--- src/rtl/excep_unit_pkg.sv ---
// Shared definitions for the AM->WB exception controller: MIPS ExcCodes,
// default exception vector, FSM state encoding and event classification.
package excep_unit_pkg;

  localparam logic [4:0] EXC_INT  = 5'h00;
  localparam logic [4:0] EXC_ADEL = 5'h04;
  localparam logic [4:0] EXC_ADES = 5'h05;
  localparam logic [4:0] EXC_SYS  = 5'h08;
  localparam logic [4:0] EXC_BP   = 5'h09;
  localparam logic [4:0] EXC_RI   = 5'h0a;
  localparam logic [4:0] EXC_OV   = 5'h0c;

  localparam logic [31:0] EXC_VECTOR_DEFAULT = 32'hBFC0_0380;

  typedef enum logic [1:0] {
    ST_IDLE     = 2'd0,
    ST_COMMIT   = 2'd1,
    ST_REDIRECT = 2'd2
  } excep_state_e;

  typedef enum logic [1:0] {
    EV_NONE = 2'd0,
    EV_INT  = 2'd1,
    EV_EXC  = 2'd2,
    EV_ERET = 2'd3
  } event_kind_e;

  // AM carries at most one exception code, so the ordering between the
  // synchronous exceptions is already resolved upstream; interrupts win
  // over any code, and any code wins over ERET.
  function automatic event_kind_e classify(input logic int_req,
                                           input logic [4:0] code,
                                           input logic eret);
    event_kind_e kind;
    kind = EV_NONE;
    if (int_req)            kind = EV_INT;
    else if (code != 5'h00) kind = EV_EXC;
    else if (eret)          kind = EV_ERET;
    return kind;
  endfunction

  function automatic logic has_badvaddr(input logic [4:0] code);
    return (code == EXC_ADEL) || (code == EXC_ADES);
  endfunction

endpackage

--- src/rtl/excep_unit_if.sv ---
// AM-stage event inputs, fetch redirect handshake and CP0 commit bus of the
// exception controller. master = exception unit, slave = pipeline/CP0 side.
interface excep_unit_if #(
  parameter int ADDR_W = 32
);
  logic              am_valid;
  logic [4:0]        am_excep_code;
  logic              am_is_instload;
  logic [ADDR_W-1:0] am_pc;
  logic              am_in_bd;
  logic [ADDR_W-1:0] am_data_addr;
  logic              am_eret;
  logic [ADDR_W-1:0] epc_in;

  logic              redirect_ready;
  logic              redirect_valid;
  logic [ADDR_W-1:0] redirect_pc;

  logic              cp0_we_excep;
  logic [4:0]        cp0_excep_code;
  logic [ADDR_W-1:0] cp0_epc;
  logic              cp0_bd;
  logic              cp0_we_badvaddr;
  logic [ADDR_W-1:0] cp0_badvaddr;
  logic              cp0_clr_exl;

  modport master (
    input  am_valid, am_excep_code, am_is_instload, am_pc, am_in_bd,
           am_data_addr, am_eret, epc_in, redirect_ready,
    output redirect_valid, redirect_pc, cp0_we_excep, cp0_excep_code,
           cp0_epc, cp0_bd, cp0_we_badvaddr, cp0_badvaddr, cp0_clr_exl
  );

  modport slave (
    output am_valid, am_excep_code, am_is_instload, am_pc, am_in_bd,
           am_data_addr, am_eret, epc_in, redirect_ready,
    input  redirect_valid, redirect_pc, cp0_we_excep, cp0_excep_code,
           cp0_epc, cp0_bd, cp0_we_badvaddr, cp0_badvaddr, cp0_clr_exl
  );
endinterface

--- src/rtl/excep_unit_int_sync.sv ---
// excep_int_sync: per-line STAGES-deep synchroniser for asynchronous level
// interrupt requests, cleared by the asynchronous active-low reset.
module excep_int_sync #(
  parameter int WIDTH  = 6,
  parameter int STAGES = 2
) (
  input  logic             clk,
  input  logic             resetn,
  input  logic [WIDTH-1:0] async_in,
  output logic [WIDTH-1:0] sync_out
);

  genvar gi;
  generate
    for (gi = 0; gi < WIDTH; gi++) begin : g_line
      logic [STAGES-1:0] chain_reg;

      always_ff @(posedge clk or negedge resetn) begin
        if (!resetn) chain_reg <= '0;
        else         chain_reg <= {chain_reg[STAGES-2:0], async_in[gi]};
      end

      assign sync_out[gi] = chain_reg[STAGES-1];
    end
  endgenerate

endmodule

--- src/rtl/excep_unit.sv ---
// Sequential exception/interrupt controller at the AM->WB boundary: IDLE ->
// COMMIT -> REDIRECT. Optional CP0 Count/Compare timer on IP7 via EXCEP_TIMER_EN.
module excep_unit
  import excep_unit_pkg::*;
#(
  parameter int                NUM_HW_INT  = 6,
  parameter int                SYNC_STAGES = 2,
  parameter int                ADDR_W      = 32,
  parameter logic [ADDR_W-1:0] EXC_VECTOR  = ADDR_W'(EXC_VECTOR_DEFAULT)
) (
  input  logic                  clk,
  input  logic                  resetn,
  input  logic [NUM_HW_INT-1:0] hw_int,
  input  logic [1:0]            sw_int,
  input  logic [7:0]            int_mask,
  input  logic                  status_ie,
  input  logic                  status_exl,
  excep_unit_if.master          bus,
`ifdef EXCEP_TIMER_EN
  output logic [31:0]           cp0_count_o,
  input  logic                  compare_we,
  input  logic [31:0]           compare_wdata,
`endif
  output logic                  flush,
  output logic                  busy
);

  logic [NUM_HW_INT-1:0] sync_out;
  logic [5:0]            hw_sync;
  logic [5:0]            ip_hw;

  excep_int_sync #(
    .WIDTH  (NUM_HW_INT),
    .STAGES (SYNC_STAGES)
  ) u_int_sync (
    .clk      (clk),
    .resetn   (resetn),
    .async_in (hw_int),
    .sync_out (sync_out)
  );

  generate
    if (NUM_HW_INT < 6) begin : g_pad
      assign hw_sync = {{(6-NUM_HW_INT){1'b0}}, sync_out};
    end else begin : g_full
      assign hw_sync = sync_out;
    end
  endgenerate

`ifdef EXCEP_TIMER_EN
  logic [31:0] count_reg;
  logic [31:0] compare_reg;
  logic        half_reg;
  logic        timer_reg;

  // Count advances on every second clock; the timer flag is raised on the
  // edge where Count reaches Compare, so a stale equality never re-arms it.
  always_ff @(posedge clk or negedge resetn) begin
    if (!resetn) begin
      count_reg   <= '0;
      compare_reg <= '0;
      half_reg    <= 1'b0;
      timer_reg   <= 1'b0;
    end else begin
      half_reg <= ~half_reg;
      if (half_reg) count_reg <= count_reg + 32'd1;
      if (compare_we) compare_reg <= compare_wdata;
      if (compare_we)
        timer_reg <= 1'b0;
      else if (half_reg && (count_reg + 32'd1 == compare_reg))
        timer_reg <= 1'b1;
    end
  end

  assign cp0_count_o = count_reg;
  assign ip_hw       = {hw_sync[5] | timer_reg, hw_sync[4:0]};
`else
  assign ip_hw = hw_sync;
`endif

  logic        int_req;
  event_kind_e ev_kind;
  logic        trigger;

  excep_state_e state_reg, state_next;

  assign int_req = (|({ip_hw, sw_int} & int_mask)) & status_ie & ~status_exl;
  assign ev_kind = classify(int_req, bus.am_excep_code, bus.am_eret);
  // Gating with resetn keeps flush low while reset is held.
  assign trigger = resetn & bus.am_valid & (state_reg == ST_IDLE) &
                   (ev_kind != EV_NONE);

  logic              is_exc_reg;
  logic              bad_we_reg;
  logic [4:0]        excep_code_reg;
  logic [ADDR_W-1:0] epc_reg;
  logic              bd_reg;
  logic [ADDR_W-1:0] badvaddr_reg;
  logic [ADDR_W-1:0] redirect_pc_reg;

  always_ff @(posedge clk or negedge resetn) begin
    if (!resetn) state_reg <= ST_IDLE;
    else         state_reg <= state_next;
  end

  logic commit_exc;
  logic commit_eret;

  always_comb begin
    state_next  = state_reg;
    commit_exc  = 1'b0;
    commit_eret = 1'b0;
    unique case (state_reg)
      ST_IDLE: begin
        if (trigger) state_next = ST_COMMIT;
      end
      ST_COMMIT: begin
        commit_exc  = is_exc_reg;
        commit_eret = ~is_exc_reg;
        state_next  = ST_REDIRECT;
      end
      ST_REDIRECT: begin
        if (bus.redirect_ready) state_next = ST_IDLE;
      end
      default: state_next = ST_IDLE;
    endcase
  end

  // Event fields are captured on the trigger cycle; CP0 values then stay
  // stable until the next exception commit overwrites them.
  always_ff @(posedge clk or negedge resetn) begin
    if (!resetn) begin
      is_exc_reg      <= 1'b0;
      bad_we_reg      <= 1'b0;
      excep_code_reg  <= '0;
      epc_reg         <= '0;
      bd_reg          <= 1'b0;
      badvaddr_reg    <= '0;
      redirect_pc_reg <= '0;
    end else if (trigger) begin
      is_exc_reg      <= (ev_kind != EV_ERET);
      redirect_pc_reg <= (ev_kind == EV_ERET) ? bus.epc_in : EXC_VECTOR;
      if (ev_kind != EV_ERET) begin
        excep_code_reg <= (ev_kind == EV_INT) ? EXC_INT : bus.am_excep_code;
        epc_reg        <= bus.am_in_bd ? (bus.am_pc - ADDR_W'(4)) : bus.am_pc;
        bd_reg         <= bus.am_in_bd;
        bad_we_reg     <= (ev_kind == EV_EXC) && has_badvaddr(bus.am_excep_code);
        if ((ev_kind == EV_EXC) && has_badvaddr(bus.am_excep_code)) begin
          // Only a fetch ADEL reports the PC; load ADEL and ADES report the data address.
          badvaddr_reg <= ((bus.am_excep_code == EXC_ADEL) && !bus.am_is_instload)
                          ? bus.am_pc : bus.am_data_addr;
        end
      end else begin
        bad_we_reg <= 1'b0;
      end
    end
  end

  assign busy  = (state_reg != ST_IDLE);
  assign flush = trigger | busy;

  assign bus.redirect_valid  = (state_reg == ST_REDIRECT);
  assign bus.redirect_pc     = redirect_pc_reg;
  assign bus.cp0_we_excep    = commit_exc;
  assign bus.cp0_excep_code  = excep_code_reg;
  assign bus.cp0_epc         = epc_reg;
  assign bus.cp0_bd          = bd_reg;
  assign bus.cp0_we_badvaddr = commit_exc & bad_we_reg;
  assign bus.cp0_badvaddr    = badvaddr_reg;
  assign bus.cp0_clr_exl     = commit_eret;

endmodule
--- src/flat_wrapper.sv ---
// flat-port wrapper written by rule: the top's interface ports become plain ports
module excep_unit_flat import excep_unit_pkg::*;
#(
  parameter int                NUM_HW_INT  = 6,
  parameter int                SYNC_STAGES = 2,
  parameter int                ADDR_W      = 32,
  parameter logic [ADDR_W-1:0] EXC_VECTOR  = ADDR_W'(EXC_VECTOR_DEFAULT)
)
  (clk, resetn, hw_int, sw_int, int_mask, status_ie, status_exl, flush, busy, bus_am_valid, bus_am_excep_code, bus_am_is_instload, bus_am_pc, bus_am_in_bd, bus_am_data_addr, bus_am_eret, bus_epc_in, bus_redirect_ready, bus_redirect_valid, bus_redirect_pc, bus_cp0_we_excep, bus_cp0_excep_code, bus_cp0_epc, bus_cp0_bd, bus_cp0_we_badvaddr, bus_cp0_badvaddr, bus_cp0_clr_exl);
  excep_unit_if #(.ADDR_W(ADDR_W)) bus_i ();
  input  logic clk;
  input  logic resetn;
  input  logic [NUM_HW_INT-1:0] hw_int;
  input  logic [1:0] sw_int;
  input  logic [7:0] int_mask;
  input  logic status_ie;
  input  logic status_exl;
  output logic flush;
  output logic busy;
  input wire logic [$bits(bus_i.am_valid)-1:0] bus_am_valid;
  input wire logic [$bits(bus_i.am_excep_code)-1:0] bus_am_excep_code;
  input wire logic [$bits(bus_i.am_is_instload)-1:0] bus_am_is_instload;
  input wire logic [$bits(bus_i.am_pc)-1:0] bus_am_pc;
  input wire logic [$bits(bus_i.am_in_bd)-1:0] bus_am_in_bd;
  input wire logic [$bits(bus_i.am_data_addr)-1:0] bus_am_data_addr;
  input wire logic [$bits(bus_i.am_eret)-1:0] bus_am_eret;
  input wire logic [$bits(bus_i.epc_in)-1:0] bus_epc_in;
  input wire logic [$bits(bus_i.redirect_ready)-1:0] bus_redirect_ready;
  output wire logic [$bits(bus_i.redirect_valid)-1:0] bus_redirect_valid;
  output wire logic [$bits(bus_i.redirect_pc)-1:0] bus_redirect_pc;
  output wire logic [$bits(bus_i.cp0_we_excep)-1:0] bus_cp0_we_excep;
  output wire logic [$bits(bus_i.cp0_excep_code)-1:0] bus_cp0_excep_code;
  output wire logic [$bits(bus_i.cp0_epc)-1:0] bus_cp0_epc;
  output wire logic [$bits(bus_i.cp0_bd)-1:0] bus_cp0_bd;
  output wire logic [$bits(bus_i.cp0_we_badvaddr)-1:0] bus_cp0_we_badvaddr;
  output wire logic [$bits(bus_i.cp0_badvaddr)-1:0] bus_cp0_badvaddr;
  output wire logic [$bits(bus_i.cp0_clr_exl)-1:0] bus_cp0_clr_exl;
  assign bus_i.am_valid = bus_am_valid;
  assign bus_i.am_excep_code = bus_am_excep_code;
  assign bus_i.am_is_instload = bus_am_is_instload;
  assign bus_i.am_pc = bus_am_pc;
  assign bus_i.am_in_bd = bus_am_in_bd;
  assign bus_i.am_data_addr = bus_am_data_addr;
  assign bus_i.am_eret = bus_am_eret;
  assign bus_i.epc_in = bus_epc_in;
  assign bus_i.redirect_ready = bus_redirect_ready;
  assign bus_redirect_valid = bus_i.redirect_valid;
  assign bus_redirect_pc = bus_i.redirect_pc;
  assign bus_cp0_we_excep = bus_i.cp0_we_excep;
  assign bus_cp0_excep_code = bus_i.cp0_excep_code;
  assign bus_cp0_epc = bus_i.cp0_epc;
  assign bus_cp0_bd = bus_i.cp0_bd;
  assign bus_cp0_we_badvaddr = bus_i.cp0_we_badvaddr;
  assign bus_cp0_badvaddr = bus_i.cp0_badvaddr;
  assign bus_cp0_clr_exl = bus_i.cp0_clr_exl;
  excep_unit #(.NUM_HW_INT(NUM_HW_INT), .SYNC_STAGES(SYNC_STAGES), .ADDR_W(ADDR_W), .EXC_VECTOR(EXC_VECTOR)) u_core (.clk(clk), .resetn(resetn), .hw_int(hw_int), .sw_int(sw_int), .int_mask(int_mask), .status_ie(status_ie), .status_exl(status_exl), .bus(bus_i), .flush(flush), .busy(busy));
endmodule
--- config.mk ---
export PLATFORM = ihp-sg13g2
export DESIGN_NAME = excep_unit_flat
export DESIGN_NICKNAME = d
export VERILOG_FILES = /design/src/rtl/excep_unit_pkg.sv /design/src/rtl/excep_unit_if.sv /design/src/rtl/excep_unit_int_sync.sv /design/src/rtl/excep_unit.sv /design/src/flat_wrapper.sv
export SDC_FILE = /design/constraint.sdc
export NUM_CORES = 1
export LEC_CHECK = 0
export BUFFER_PORTS_ARGS = -buffer_cell sg13g2_buf_4
export CORE_ASPECT_RATIO = 2
export CORE_MARGIN = 20
export CORE_UTILIZATION = 47
export CTS_CLUSTER_DIAMETER = 80
export CTS_CLUSTER_SIZE = 6
export DETAILED_ROUTE_END_ITERATION = 12
export PLACE_DENSITY_LB_ADDON = 0.08
export SLEW_MARGIN = 5
export SYNTH_ARGS = -nofsm -noshare
export SYNTH_HDL_FRONTEND = slang
export SYNTH_SLANG_ARGS = --single-unit
export TNS_END_PERCENT = 1
--- constraint.sdc ---
create_clock -name clk -period 3.2 [get_ports clk]
set_input_delay 0.48 -clock clk [delete_from_list [all_inputs] [get_ports clk]]
set_output_delay 0.48 -clock clk [all_outputs]
set_load 0.02 [all_outputs]
* Word-level counts from Yosys, hierarchy flattened
Index checks and enable logic that the tools add are counted.
** Word-level totals
- Input port bits :: 126
- Register bits after elaboration :: 118
- Output and inout port bits :: 108
- Word-level logic and storage cells :: 60
** Operators by class
- Eq/ne operators :: 10
- Bitwise gates (word level) :: 10
- Multiplexer cells :: 13
- $add $sub $neg :: 1
- Reduce and logical (&&, ||, !) cells :: 12
** Operators with widths (number)
- $mux W32 :: 3
- $sub A32 B3 Y32 const B :: 1
- $eq A5 B3 Y1 const B :: 2
- $mux W2 :: 5
- $and A8 B8 Y8 :: 1
- $reduce_or A8 Y1 :: 1
- $and A1 B1 Y1 :: 6
- $eq A2 B2 Y1 const B :: 3
- $pmux W2 S3 :: 1
- $mux W5 :: 1
- $reduce_bool A5 Y1 :: 1
- $eq A2 B1 Y1 const B :: 2
- $ne A2 B2 Y1 const B :: 2
- $reduce_and A2 Y1 :: 2
- $reduce_bool A2 Y1 :: 2
- $mux W1 :: 3
- $reduce_and A3 Y1 :: 1
- $logic_and A1 B1 Y1 :: 2
- $logic_not A2 Y1 :: 1
- $ne A2 B1 Y1 const B :: 1
- $not A1 Y1 :: 2
- $logic_not A1 Y1 :: 1
- $logic_or A1 B1 Y1 :: 1
- $or A1 B1 Y1 :: 1

* Depth between registers and ports, before layout
Gate-level depths: netlist (run 1).
- Word-level depth :: 9
- Gate-level depth with buffers :: 8
- Gate-level depth less buffers :: 6

* By module
Synthesis (run 1) repeated with hierarchy kept, for this count alone.
** Unflattened totals
- Cells, all modules :: 510
- Area, all modules :: 10194.5 sq um
** By module, submodules not included
- excep_unit :: times used 1, cells each 492, area an instance 9563.1 sq um, seq. area each 5192.8 sq um
- excep_int_sync :: times used 1, cells each 18, area an instance 631.4 sq um, seq. area each 587.9 sq um

* Worst setup path after synthesis (run 1)
Ideal clock, no wire load.
- Path type :: in2out
- Start point :: input int_mask[3]
- End point :: output flush
- Path buffers :: 2
- Arrival time :: 1.376 ns
- Stages :: 7
- Required time :: 2.720 ns
- Path slack :: 1.344 ns
- Cell sequence :: a22oi_1 nand4_1 a21o_2 o21ai_1 buf_4 buf_8 nand2_1
** Between the ends
- Longest elaborated chain between the ends :: 8
** RTL lines
- from (decl) :: line flat_wrapper.sv:15 : input logic [7:0] int_mask;
- $and A8 B8 Y8 :: line excep_unit.sv:87 : assign int_req = (|({ip_hw, sw_int} & int_mask)) & status_ie & ~status_exl;
- $reduce_or A8 Y1 :: line excep_unit.sv:87
- $and A1 B1 Y1 (2 in a row) :: line excep_unit.sv:87
- $mux W2 :: line excep_unit_pkg.sv:36 : if (int_req) kind = EV_INT;
- $reduce_bool A2 Y1 :: line excep_unit.sv:91 : (ev_kind != EV_NONE);
- $and A1 B1 Y1 :: line excep_unit.sv:90 : assign trigger = resetn & bus.am_valid & (state_reg == ST_IDLE) &
- $or A1 B1 Y1 :: line excep_unit.sv:160 : assign flush = trigger | busy;
- to (decl) :: line flat_wrapper.sv:18 : output logic flush;
Every way passes these cells.

* Worst setup path in the final report (run 1)
- Start point :: input int_mask[4]
- End point :: output flush
The elaborated chain is that of the path after synthesis.

==> key figures, run 1 <==
Status
  – Status: finished with violations
  – Violated checks: fanout limit

GRT
  – First-pass GRT wire length: 37100 µm
  – GRT Util Overall: 9.54%
  – Congestion Overflow GR: 0
  – Vias in the first global route: 4807
  – Largest net degree at the start of global routing: 17
  – Initial antenna violation count: 0

Timing
  – Final hold vios: 0
  – Slew margin rel.: 79.0%
  – Min Tclk post-route: 2.34 ns
  – Slew at the pin closest to its max-slew limit: 0.527 ns
  – Max Slew Vio Count: 0
  – Min Hold Slack: 0.187 ns
  – RSZ-0062 raised after global routing: no
  – Post-Route Skew: 0.00363 ns
  – # setup viols final: 0
  – Fmax: 427 MHz
  – Setup TNS: 0 ns
  – Share of the clock period used by the worst path: 73.2%
  – Max-fanout violation count: 1

Routing
  – 1st-iter DRT viols: 182
  – Vias: 4409
  – Via density: 5.67
  – First drt pass iteration count: 4
  – WL final: 24600 µm
  – Post-route DRC: 0
  – Antenna Nets Post-Route: 0
  – Drt wl/cell: 31.7 µm

Cells and area
  – Most frequent cells in the layout: buf_4, dfrbpq_1, mux2_1
  – Fillers: 927
  – Final Core Density: 70.8%
  – Antenna Cells: 0
  – # nets final: 895
  – Syn-to-layout area delta: 46.7%
  – Commonest non-fill, non-tap cell in the layout: buf_4
  – Share of cells above drive strength 1: 38.2%

Worst setup path
  – Crit path launch type: input port
  – CP Data Required Time: 2.72 ns
  – CP arrival: 1.86 ns
  – Crit path capture type: output pin
  – Crit Path Category: input port to output pin
  – Critical path peak fanout: 7

Synth
  – Syn avg cell area: 21.8 µm²
  – Library cells used by synthesis: 33
  – Number of synthesized register bits: 118
  – Syn Inst Count: 469
  – XOR/XNOR Fraction of Synth Area: 3.70%
  – Simple-gate share of the synthesized area: 9.60%
  – Compound-gate portion of the synthesized area: 4.86%
  – Post-synthesis mux area share: 17.2%
  – Post-Syn Area: 10200 µm²
  – Largest family of logic cells by synthesized area: multiplexers
  – Ys Warns: 1
  – Syn_nets: 595
  – Sequential cell area fraction in the yosys report: 56.6%

Min path
  – Class of the worst hold path: flip-flop to flip-flop

Placement
  – Hpwl dp: 20200 µm
  – Final Wtd Congestion: 0.632
  – Port Buffers: 233

Pwr
  – Pint: 4.13 mW
  – Sw frac: 19.1%
  – VDD IR-drop max: 0.00800 V
  – Static Leak: 534 nW
  – NetSw: 976 µW
  – Combinational Power Share: 14.0%
  – Power Density: 341 nW/µm²
  – Clk pwr share: 40.4%
  – Sequential share of power: 45.7%

Job
  – MaxCap Viol Count: 0

CTS
  – # hold bufs at CTS: 0
  – Post-CTS setup repair buffer count: 0
  – CTS clk-pin slew, worst paths: 0.02 ns
  – CTS sink count: 118
  – CTS Buf Count: 49
  – Clock Path Buffers: 3
  – Clock Latency Late Sink: 0.36 ns
  – TritonCTS clock tree: built
  – CTS HTree Levels: 5
  – Clock root buffer: buf_8
  – PostCTS Resize Cnt: 0

Die
  – Die Span X: 144 µm
  – I/O pins: 234
  – Die Area: 35800 µm²
  – Die span in y: 248 µm
  – Starting density of the core: 48.2%
  – # Taps: 0
  – Core ar.: 21200 µm²
  – Row count: 54
## per-layer routing
metal   vias up  global-route usage, %  wire, µm
Metal1     2316                      -         -
Metal2     2045                   23.4     12400
Metal3       48                   15.7     11900
Metal4        0                 0.0779       317
Metal5        -                      0         0
## power by group through the flow
| stage | Sequential [mW] | Clock [mW] | Combinational (mW) |
|---|---|---|---|
| floorplan | 2.44 | 0 | 0.194 |
| global placement | 2.34 | 0 | 0.710 |
| detailed placement | 2.35 | 0 | 0.724 |
| CTS | 2.34 | 2.08 | 0.724 |
| global route | 2.35 | 2.16 | 0.760 |
| finish | 2.33 | 2.06 | 0.713 |
## final timing paths
check,from,to,slack (ns),cells past startpoint
worst max-delay path,int_mask[4],flush,0.86,7
worst min-delay path,u_core.u_int_sync.g_line[1].chain_reg[0],u_core.u_int_sync.g_line[1].chain_reg[1],0.19,0
worst max register to register,u_core.u_int_sync.g_line[2].chain_reg[1],u_core.bus.cp0_badvaddr[2],1.29,7
worst min register to register,u_core.u_int_sync.g_line[1].chain_reg[0],u_core.u_int_sync.g_line[1].chain_reg[1],0.19,0
max in group asynchronous,resetn,u_core.bus.cp0_badvaddr[13],1.69,6
min in group asynchronous,resetn,u_core.bus.cp0_epc[8],0.32,1
## cell type report
type | count | area, µm² | share of cell area [%]
timing repair buffer | 278 | 3710 | 24.8
inverter | 56 | 318 | 2.12
sequential | 118 | 5780 | 38.6
multi-input combinational | 266 | 3610 | 24.1
clock inverter | 10 | 54.4 | 0.363
clock buffer | 49 | 1500 | 10.0
## through the flow
| stage | instances | total power, mW | cell area (µm²) | setup WS, ns |
|---|---|---|---|---|
| CTS | 777 | 5.14 | 15000 | 0.862 |
| detailed placement | 718 | 3.07 | 13400 | 0.924 |
| floorplan | 469 | 2.63 | 10200 | 1.34 |
| finish | 777 | 5.11 | 15000 | 0.856 |
| global placement | 718 | 3.05 | 13400 | 0.955 |
| global route | 777 | 5.28 | 15000 | 0.750 |
## cells in the mapped netlist
cell | instances | area (µm²)
nand4_1 | 4 | 43.5
a22oi_1 | 16 | 174
buf_1 | 5 | 36.3
or4_1 | 3 | 43.5
nor2_2 | 1 | 10.9
a21oi_2 | 1 | 14.5
nor4_1 | 10 | 109
nor4_2 | 6 | 131
nand2_2 | 2 | 21.8
mux2_1 | 97 | 1760
nor2_1 | 7 | 50.8
a21o_2 | 1 | 14.5
nor3_1 | 7 | 63.5
or3_1 | 3 | 38.1
nor2b_1 | 1 | 9.07
inv_1 | 55 | 299
xnor2_1 | 4 | 58.1
buf_4 | 10 | 145
buf_2 | 4 | 36.3
nand3_1 | 27 | 245
nor2b_2 | 1 | 12.7
and3_1 | 1 | 12.7
nor3_2 | 2 | 32.7
buf_8 | 8 | 189
a21o_1 | 1 | 12.7
o21ai_1 | 31 | 281
or2_1 | 6 | 54.4
dfrbpq_1 | 118 | 5780
inv_8 | 1 | 18.1
nand2b_1 | 8 | 72.6
nand2_1 | 4 | 29.0
buf_16 | 2 | 90.7
xor2_1 | 22 | 319
## cell families (layout without fill, tap and decap cells)
| kind of cell | Yosys count | count (layout) |
|---|---|---|
| AOI/OAI and AO/OA | 50 | 50 |
| xor gates and xnor gates | 26 | 26 |
| buffers and inverters | 85 | 393 |
| DFF | 118 | 118 |
| muxes | 97 | 97 |
| and+or+nand+nor | 93 | 93 |
## critical path, stage by stage
cell and delay (ns):
buf_4 0.06, a22oi_1 0.12, nand4_1 0.29, a21o_2 0.22
o21ai_1 0.43, nand2_1 0.14, buf_4 0.12
Power figures use the tool's default switching activity.
==> run 2: changes to the inputs <==
--- a/config.mk
+++ b/config.mk
@@ -5,10 +5,11 @@
 export SDC_FILE = /design/constraint.sdc
 export NUM_CORES = 1
 export LEC_CHECK = 0
+export ABC_AREA = 1
 export BUFFER_PORTS_ARGS = -buffer_cell sg13g2_buf_4
 export CORE_ASPECT_RATIO = 2
 export CORE_MARGIN = 20
-export CORE_UTILIZATION = 47
+export CORE_UTILIZATION = 45
 export CTS_CLUSTER_DIAMETER = 80
 export CTS_CLUSTER_SIZE = 6
 export DETAILED_ROUTE_END_ITERATION = 12
==> constraint.sdc (replaced) <==
create_clock -name clk -period 1.9 [get_ports clk]
set_input_delay 0.285 -clock clk [delete_from_list [all_inputs] [get_ports clk]]
set_output_delay 0.285 -clock clk [all_outputs]
set_load 0.02 [all_outputs]
==> run 2 against run 1 <==
The flow still finishes with violations (fanout limit). Non-clock buffer count increased by 37. Global-route usage increased by 0.90 points. Register-to-register slack lost 1.0 ns. Final cell count grew 24%. Clock power rose by 69%. Worst hold slack got worse by 0.086 ns. Critical endpoint unchanged. Via count rose by 22%. Sequential share of layout area down 0.69 points. Synthesized cell count increased by 32%. Clock-buffer cell count unchanged. Clock skew up 0.0030 ns.
==> key figures, run 2 <==
Status
  – Status: finished with violations
  – Violated checks: fanout limit

Worst setup path
  – Critical Path, Cell by Cell: nand2_1 > nand4_1 > o21ai_1 > buf_2 > nand4_1 > nand2_1 > buf_2 > nand2b_1 > buf_4
  – Crit path launch type: flip-flop
  – FF-to-FF End: u_core.bus.redirect_pc[20]
  – Crit Path Category: flip-flop to output pin
  – Worst R2R Start: u_core.u_int_sync.g_line[3].chain_reg[1]
  – R2R setup slack: 0.29 ns
  – Reg2reg path depth: 12
  – CP peak stage delay: 0.17 ns
  – Buf/Inv on CP: 3
  – Slowest cell on crit path: dfrbpq_1
  – Crit path capture type: output pin
  – Critical path peak fanout: 8
  – CP arrival: 1.42 ns
  – CP top delay family: simple AND/OR/NAND/NOR gates
  – CP Data Required Time: 1.62 ns

Cells and area
  – Sequential cell area: 5780 µm²
  – Fillers: 939
  – Post-route cell area: 15300 µm²
  – # nets final: 1081
  – Commonest non-fill, non-tap cell in the layout: buf_4
  – Antenna Cells: 0
  – Syn-to-layout area delta: 54.9%
  – Area of the multi-input gates: 3260 µm²
  – Share of cells above drive strength 1: 32.2%
  – Most frequent cells in the layout: buf_4, dfrbpq_1, inv_1
  – Post-Layout Cell Count: 963

Routing
  – Metal4 WL post-DR: 435 µm
  – Vias: 5368
  – Via density: 5.57
  – Metal3 WL: 12800 µm
  – First drt pass iteration count: 4
  – Antenna Nets Post-Route: 0
  – WL final: 27300 µm
  – Metal2 Routed Length: 14100 µm
  – Post-route DRC: 0
  – 1st-iter DRT viols: 288
  – Drt wl/cell: 28.3 µm

Die
  – Die Span X: 145 µm
  – Die span in y: 249 µm
  – Row count: 54
  – Starting density of the core: 46.3%
  – I/O pins: 234
  – Core ar.: 21300 µm²
  – Die Area: 36000 µm²
  – # Taps: 0

Pwr
  – VDD IR-drop max: 0.0101 V
  – Static Leak: 525 nW
  – Power Density: 557 nW/µm²

Min path
  – Class of the worst hold path: input port to flip-flop
  – Hold Path End: u_core.bus.redirect_pc[14]
  – Hold wc startpoint: bus_epc_in[14]
  – WHS Path Cells: 3

Placement
  – Port Buffers: 233
  – DP Area: 13600 µm²
  – Pre-CTS setup slack: 0.0916 ns
  – Final Wtd Congestion: 0.615
  – DP Cell Count: 896
  – Hpwl dp: 22300 µm

CTS
  – CTS clk-pin slew, worst paths: 0.02 ns
  – TritonCTS clock tree: built
  – Clock root buffer: buf_8
  – CTS sink count: 118
  – Clock Latency Late Sink: 0.36 ns
  – Clock Path Buffers: 3
  – CTS Buf Count: 49
  – CTS HTree Levels: 5

GRT
  – Congestion Overflow GR: 0
  – Largest net degree at the start of global routing: 17
  – Initial antenna violation count: 0
  – GRT Util Overall: 10.4%
  – First-pass GRT wire length: 41300 µm
  – Vias in the first global route: 5606

Synth
  – Synth top area share: 58.7%
  – Syn_nets: 746
  – Syn avg cell area: 15.9 µm²
  – Sequential cell area fraction in the yosys report: 58.7%
  – Library cells used by synthesis: 28
  – Post-Syn Area: 9840 µm²
  – Number of synthesized register bits: 118
  – Main synth FF type: dfrbpq_1
  – Ys Warns: 1
  – Synth cell count leaders: dfrbpq_1, inv_1, o21ai_1
  – Top post-synthesis cells by area: dfrbpq_1, o21ai_1, nand2_1, inv_1, nor2_1
  – Synth area leader: dfrbpq_1
  – Syn Inst Count: 620
  – Count leader, synth: dfrbpq_1

Timing
  – # setup viols final: 0
  – Final setup margin: 0.193 ns
  – Post-Route Skew: 0.00668 ns
  – Slew margin rel.: 84.4%
  – Share of the clock period used by the worst path: 89.8%
  – Fmax: 586 MHz
  – Slew at the pin closest to its max-slew limit: 0.391 ns
  – Final hold vios: 0
  – Max Slew Vio Count: 0
  – Setup TNS: 0 ns
  – RSZ-0062 raised after global routing: no
  – Min Tclk post-route: 1.71 ns
  – Max-fanout violation count: 1

Job
  – MaxCap Viol Count: 0
run 2: cell count changes after synthesis, moves of 42 or more:
cell     delta
mux2_1     -97
nand2_1    +74
nor2_1     +60
o21ai_1    +50
a21oi_1    +44
inv_1      +42
run 2: power breakdown:
group          total (mW)  switching [mW]  internal, mW
Sequential           3.87           0.134          3.74
Combinational        1.14           0.566         0.576
Clock                3.48           0.974          2.50
run 2: timing repair:
action | CTS | global route
gates resized for setup | 0 | 1
hold buffers | 6 | 0
setup buffers | 0 | 2
endpoints found under the hold margin | 6 | 0
endpoints found under the setup margin | 0 | 1
run 2: kinds of logic after synthesis:
group,after synthesis,synth area share (%)
buffers and inverters,131,8.19
AOI/OAI and AO/OA,149,14.2
xor gates and xnor gates,10,1.47
DFF,118,58.7
and+or+nand+nor,212,17.4
run 2: worst max-delay path by stage:
stage	from	endpoint	slack, ns	cells after the start
2_1_floorplan	bus_am_in_bd	u_core.bus.cp0_epc[24]	0.34	13
3_5_place_dp	int_mask[5]	u_core.bus.redirect_pc[6]	0.09	11
6_report	u_core.u_int_sync.g_line[3].chain_reg[1]	flush	0.19	9
3_3_place_gp	int_mask[2]	u_core.bus.redirect_pc[4]	0.16	11
4_1_cts	u_core.u_int_sync.g_line[3].chain_reg[1]	flush	0.05	8
5_1_grt	u_core.u_int_sync.g_line[3].chain_reg[1]	flush	0.02	9
run 2: area by class of cell:
| cell class | instances | share of cell area (%) |
|---|---|---|
| inverters | 100 | 3.63 |
| clock buffers | 49 | 9.86 |
| multi-input cells | 371 | 21.4 |
| clock inverters | 10 | 0.357 |
| repair buffers | 315 | 26.9 |
| flip-flops and latches | 118 | 37.9 |
run 2: layer usage:
layer	vias up	track usage, %	share of wire (%)
Metal1	2777	-	-
Metal2	2504	26.2	52
Metal3	87	16.8	47
Metal4	0	0.0259	1.6
Metal5	-	0	0
run 2: tightest hold or removal path, cell delays in order:
cell and delay (ns):
buf_4 0.06, inv_1 0.03, o21ai_1 0.05
run 2: per-stage QoR:
| stage | power, mW | util, % | hold WS (ns) |
|---|---|---|---|
| after floorplan | 4.29 | - | 0.184 |
| after global placement | 5.01 | 63.9 | 0.184 |
| after detailed placement | 5.04 | 63.9 | 0.185 |
| after CTS | 8.53 | 71.7 | 0.0758 |
| after global routing | 8.76 | 71.7 | 0.0811 |
| final | 8.49 | 71.7 | 0.101 |
==> run 3: changes to the inputs <==
--- a/config.mk
+++ b/config.mk
@@ -7,7 +7,7 @@
 export LEC_CHECK = 0
 export ABC_AREA = 1
 export BUFFER_PORTS_ARGS = -buffer_cell sg13g2_buf_4
-export CORE_ASPECT_RATIO = 2
+export CORE_ASPECT_RATIO = 1.5
 export CORE_MARGIN = 20
 export CORE_UTILIZATION = 45
 export CTS_CLUSTER_DIAMETER = 80
==> run 3 against run 2 <==
The run still ends with fanout limit unresolved. Global-route usage fell by 0.32 points. Core utilization fell by 0.79 points. Design area fell by 0.44%. Highest routed layer unchanged.
==> key figures, run 3 (synthesis gave the netlist of run 2 again) <==
Status
  – Status: finished with violations
  – Violated checks: fanout limit

Die
  – Row count: 47
  – Starting density of the core: 46.0%
  – # Taps: 0
  – Die span in y: 221 µm
  – Die Area: 35500 µm²
  – Core ar.: 21400 µm²
  – I/O pins: 234
  – Die Span X: 161 µm

GRT
  – Metal2 Track Usage GR: 24.7%
  – GRT Util Overall: 10.1%
  – Largest net degree at the start of global routing: 17
  – Initial antenna violation count: 0
  – Metal4 Resource Use GR: 0%
  – Gr busiest metal: Metal2
  – Metal3 Usage GRT: 16.7%
  – Vias in the first global route: 5603
  – Congestion Overflow GR: 0
  – First-pass GRT wire length: 40000 µm

Min path
  – Class of the worst hold path: input port to flip-flop

Cells and area
  – # nets final: 1076
  – Sequential cell area: 5780 µm²
  – Antenna Cells: 0
  – Area of the multi-input gates: 3260 µm²
  – Syn-to-layout area delta: 54.3%
  – Commonest non-fill, non-tap cell in the layout: buf_4
  – Share of cells above drive strength 1: 31.1%
  – Fillers: 962
  – Most frequent cells in the layout: buf_4, dfrbpq_1, inv_1

Worst setup path
  – R2R setup slack: 0.21 ns
  – Critical path peak fanout: 8
  – CP arrival: 1.91 ns
  – Crit path launch type: flip-flop
  – Crit path capture type: flip-flop
  – Crit Path Category: flip-flop to flip-flop
  – CP Data Required Time: 2.13 ns

Placement
  – Hpwl dp: 21900 µm
  – Pre-CTS setup slack: 0.00953 ns
  – Final Wtd Congestion: 0.597
  – Port Buffers: 233

CTS
  – CTS clk-pin slew, worst paths: 0.02 ns
  – Clock Latency Late Sink: 0.36 ns
  – # hold bufs at CTS: 6
  – PostCTS Resize Cnt: 0
  – TritonCTS clock tree: built
  – CTS HTree Levels: 5
  – CTS sink count: 118
  – Post-CTS setup repair buffer count: 0
  – CTS Buf Count: 49
  – Clock Path Buffers: 3
  – Clock root buffer: buf_8

Pwr
  – NetSw: 1.67 mW
  – Sw frac: 19.7%
  – Static Leak: 537 nW
  – Sequential share of power: 45.6%
  – Tot Pwr: 8.48 mW
  – Clk pwr share: 41.0%
  – Combinational Power Share: 13.4%
  – VDD IR-drop max: 0.0148 V
  – Power Density: 559 nW/µm²
  – Pint: 6.81 mW

Timing
  – Share of the clock period used by the worst path: 88.7%
  – Min Tclk post-route: 1.69 ns
  – RSZ-0062 raised after global routing: no
  – # setup viols final: 0
  – Final hold vios: 0
  – Setup TNS: 0 ns
  – Fmax: 593 MHz
  – Max Slew Vio Count: 0
  – Post-Route Skew: 0.00695 ns
  – Final setup margin: 0.214 ns
  – Slew at the pin closest to its max-slew limit: 0.269 ns
  – Max-fanout violation count: 1
  – Slew margin rel.: 89.3%

Routing
  – Vias: 5295
  – WL final: 26500 µm
  – Drt wl/cell: 27.6 µm
  – First drt pass iteration count: 4
  – Antenna Nets Post-Route: 0
  – Via density: 5.53
  – Post-route DRC: 0
  – 1st-iter DRT viols: 256

Job
  – MaxCap Viol Count: 0
-- run 3: cell types whose count changed in the layout (fill, tap and decap cells not counted), sizes merged --
cell | before | now
buf | 358 | 353
-- run 3: final timing paths --
kind,startpoint,to,cells after the start
max reg2reg,u_core.u_int_sync.g_line[0].chain_reg[1],u_core.bus.redirect_pc[16],10
max in group asynchronous,resetn,u_core.bus.redirect_pc[31],6
min,bus_epc_in[7],u_core.bus.redirect_pc[7],3
max,u_core.u_int_sync.g_line[0].chain_reg[1],u_core.bus.redirect_pc[16],10
min reg2reg,u_core.u_int_sync.g_line[4].chain_reg[0],u_core.u_int_sync.g_line[4].chain_reg[1],0
min in group asynchronous,resetn,u_core.bus.cp0_epc[23],1
-- run 3: per-stage QoR --
step | util (%) | std cells | instance area (µm²) | hold WS (ns)
3_3_place_gp | 63.2 | 893 | 13500 | 0.185
4_1_cts | 70.9 | 958 | 15200 | 0.0798
6_report | 70.9 | 958 | 15200 | 0.0996
5_1_grt | 70.9 | 958 | 15200 | 0.0770
3_5_place_dp | 63.2 | 893 | 13500 | 0.184
2_1_floorplan | - | 620 | 9840 | 0.184
-- run 3: critical path: stages, from the launching register on --
cell and delay (ns):
dfrbpq_1 0.16, nand2_1 0.03, nand4_1 0.13, o21ai_1 0.18
nand4_1 0.17, nand2_1 0.15, buf_1 0.19, buf_1 0.19
buf_1 0.20, nand2_1 0.09, o21ai_1 0.05
-- run 3: power by group through the flow --
stage,clock network [mW],logic [mW],registers (mW)
4_1_cts,3.50,1.15,3.87
3_5_place_dp,0,1.14,3.89
6_report,3.48,1.13,3.87
2_1_floorplan,0,0.258,4.03
5_1_grt,3.64,1.23,3.89
3_3_place_gp,0,1.12,3.88
-- run 3: final cells by class --
cell class	instances	share of cell area, %
inverter	100	3.64
sequential	118	38.1
timing repair buffer	310	26.6
clock buffer	49	9.91
multi-input combinational	371	21.4
clock inverter	10	0.358
-- run 3: routing by layer --
metal   part of all wire [%]  vias up  wire (µm)
Metal1                     -     2758          -
Metal2                    51     2460      13400
Metal3                    48       77      12700
Metal4                   1.5        0        409
Metal5                     0        -          0
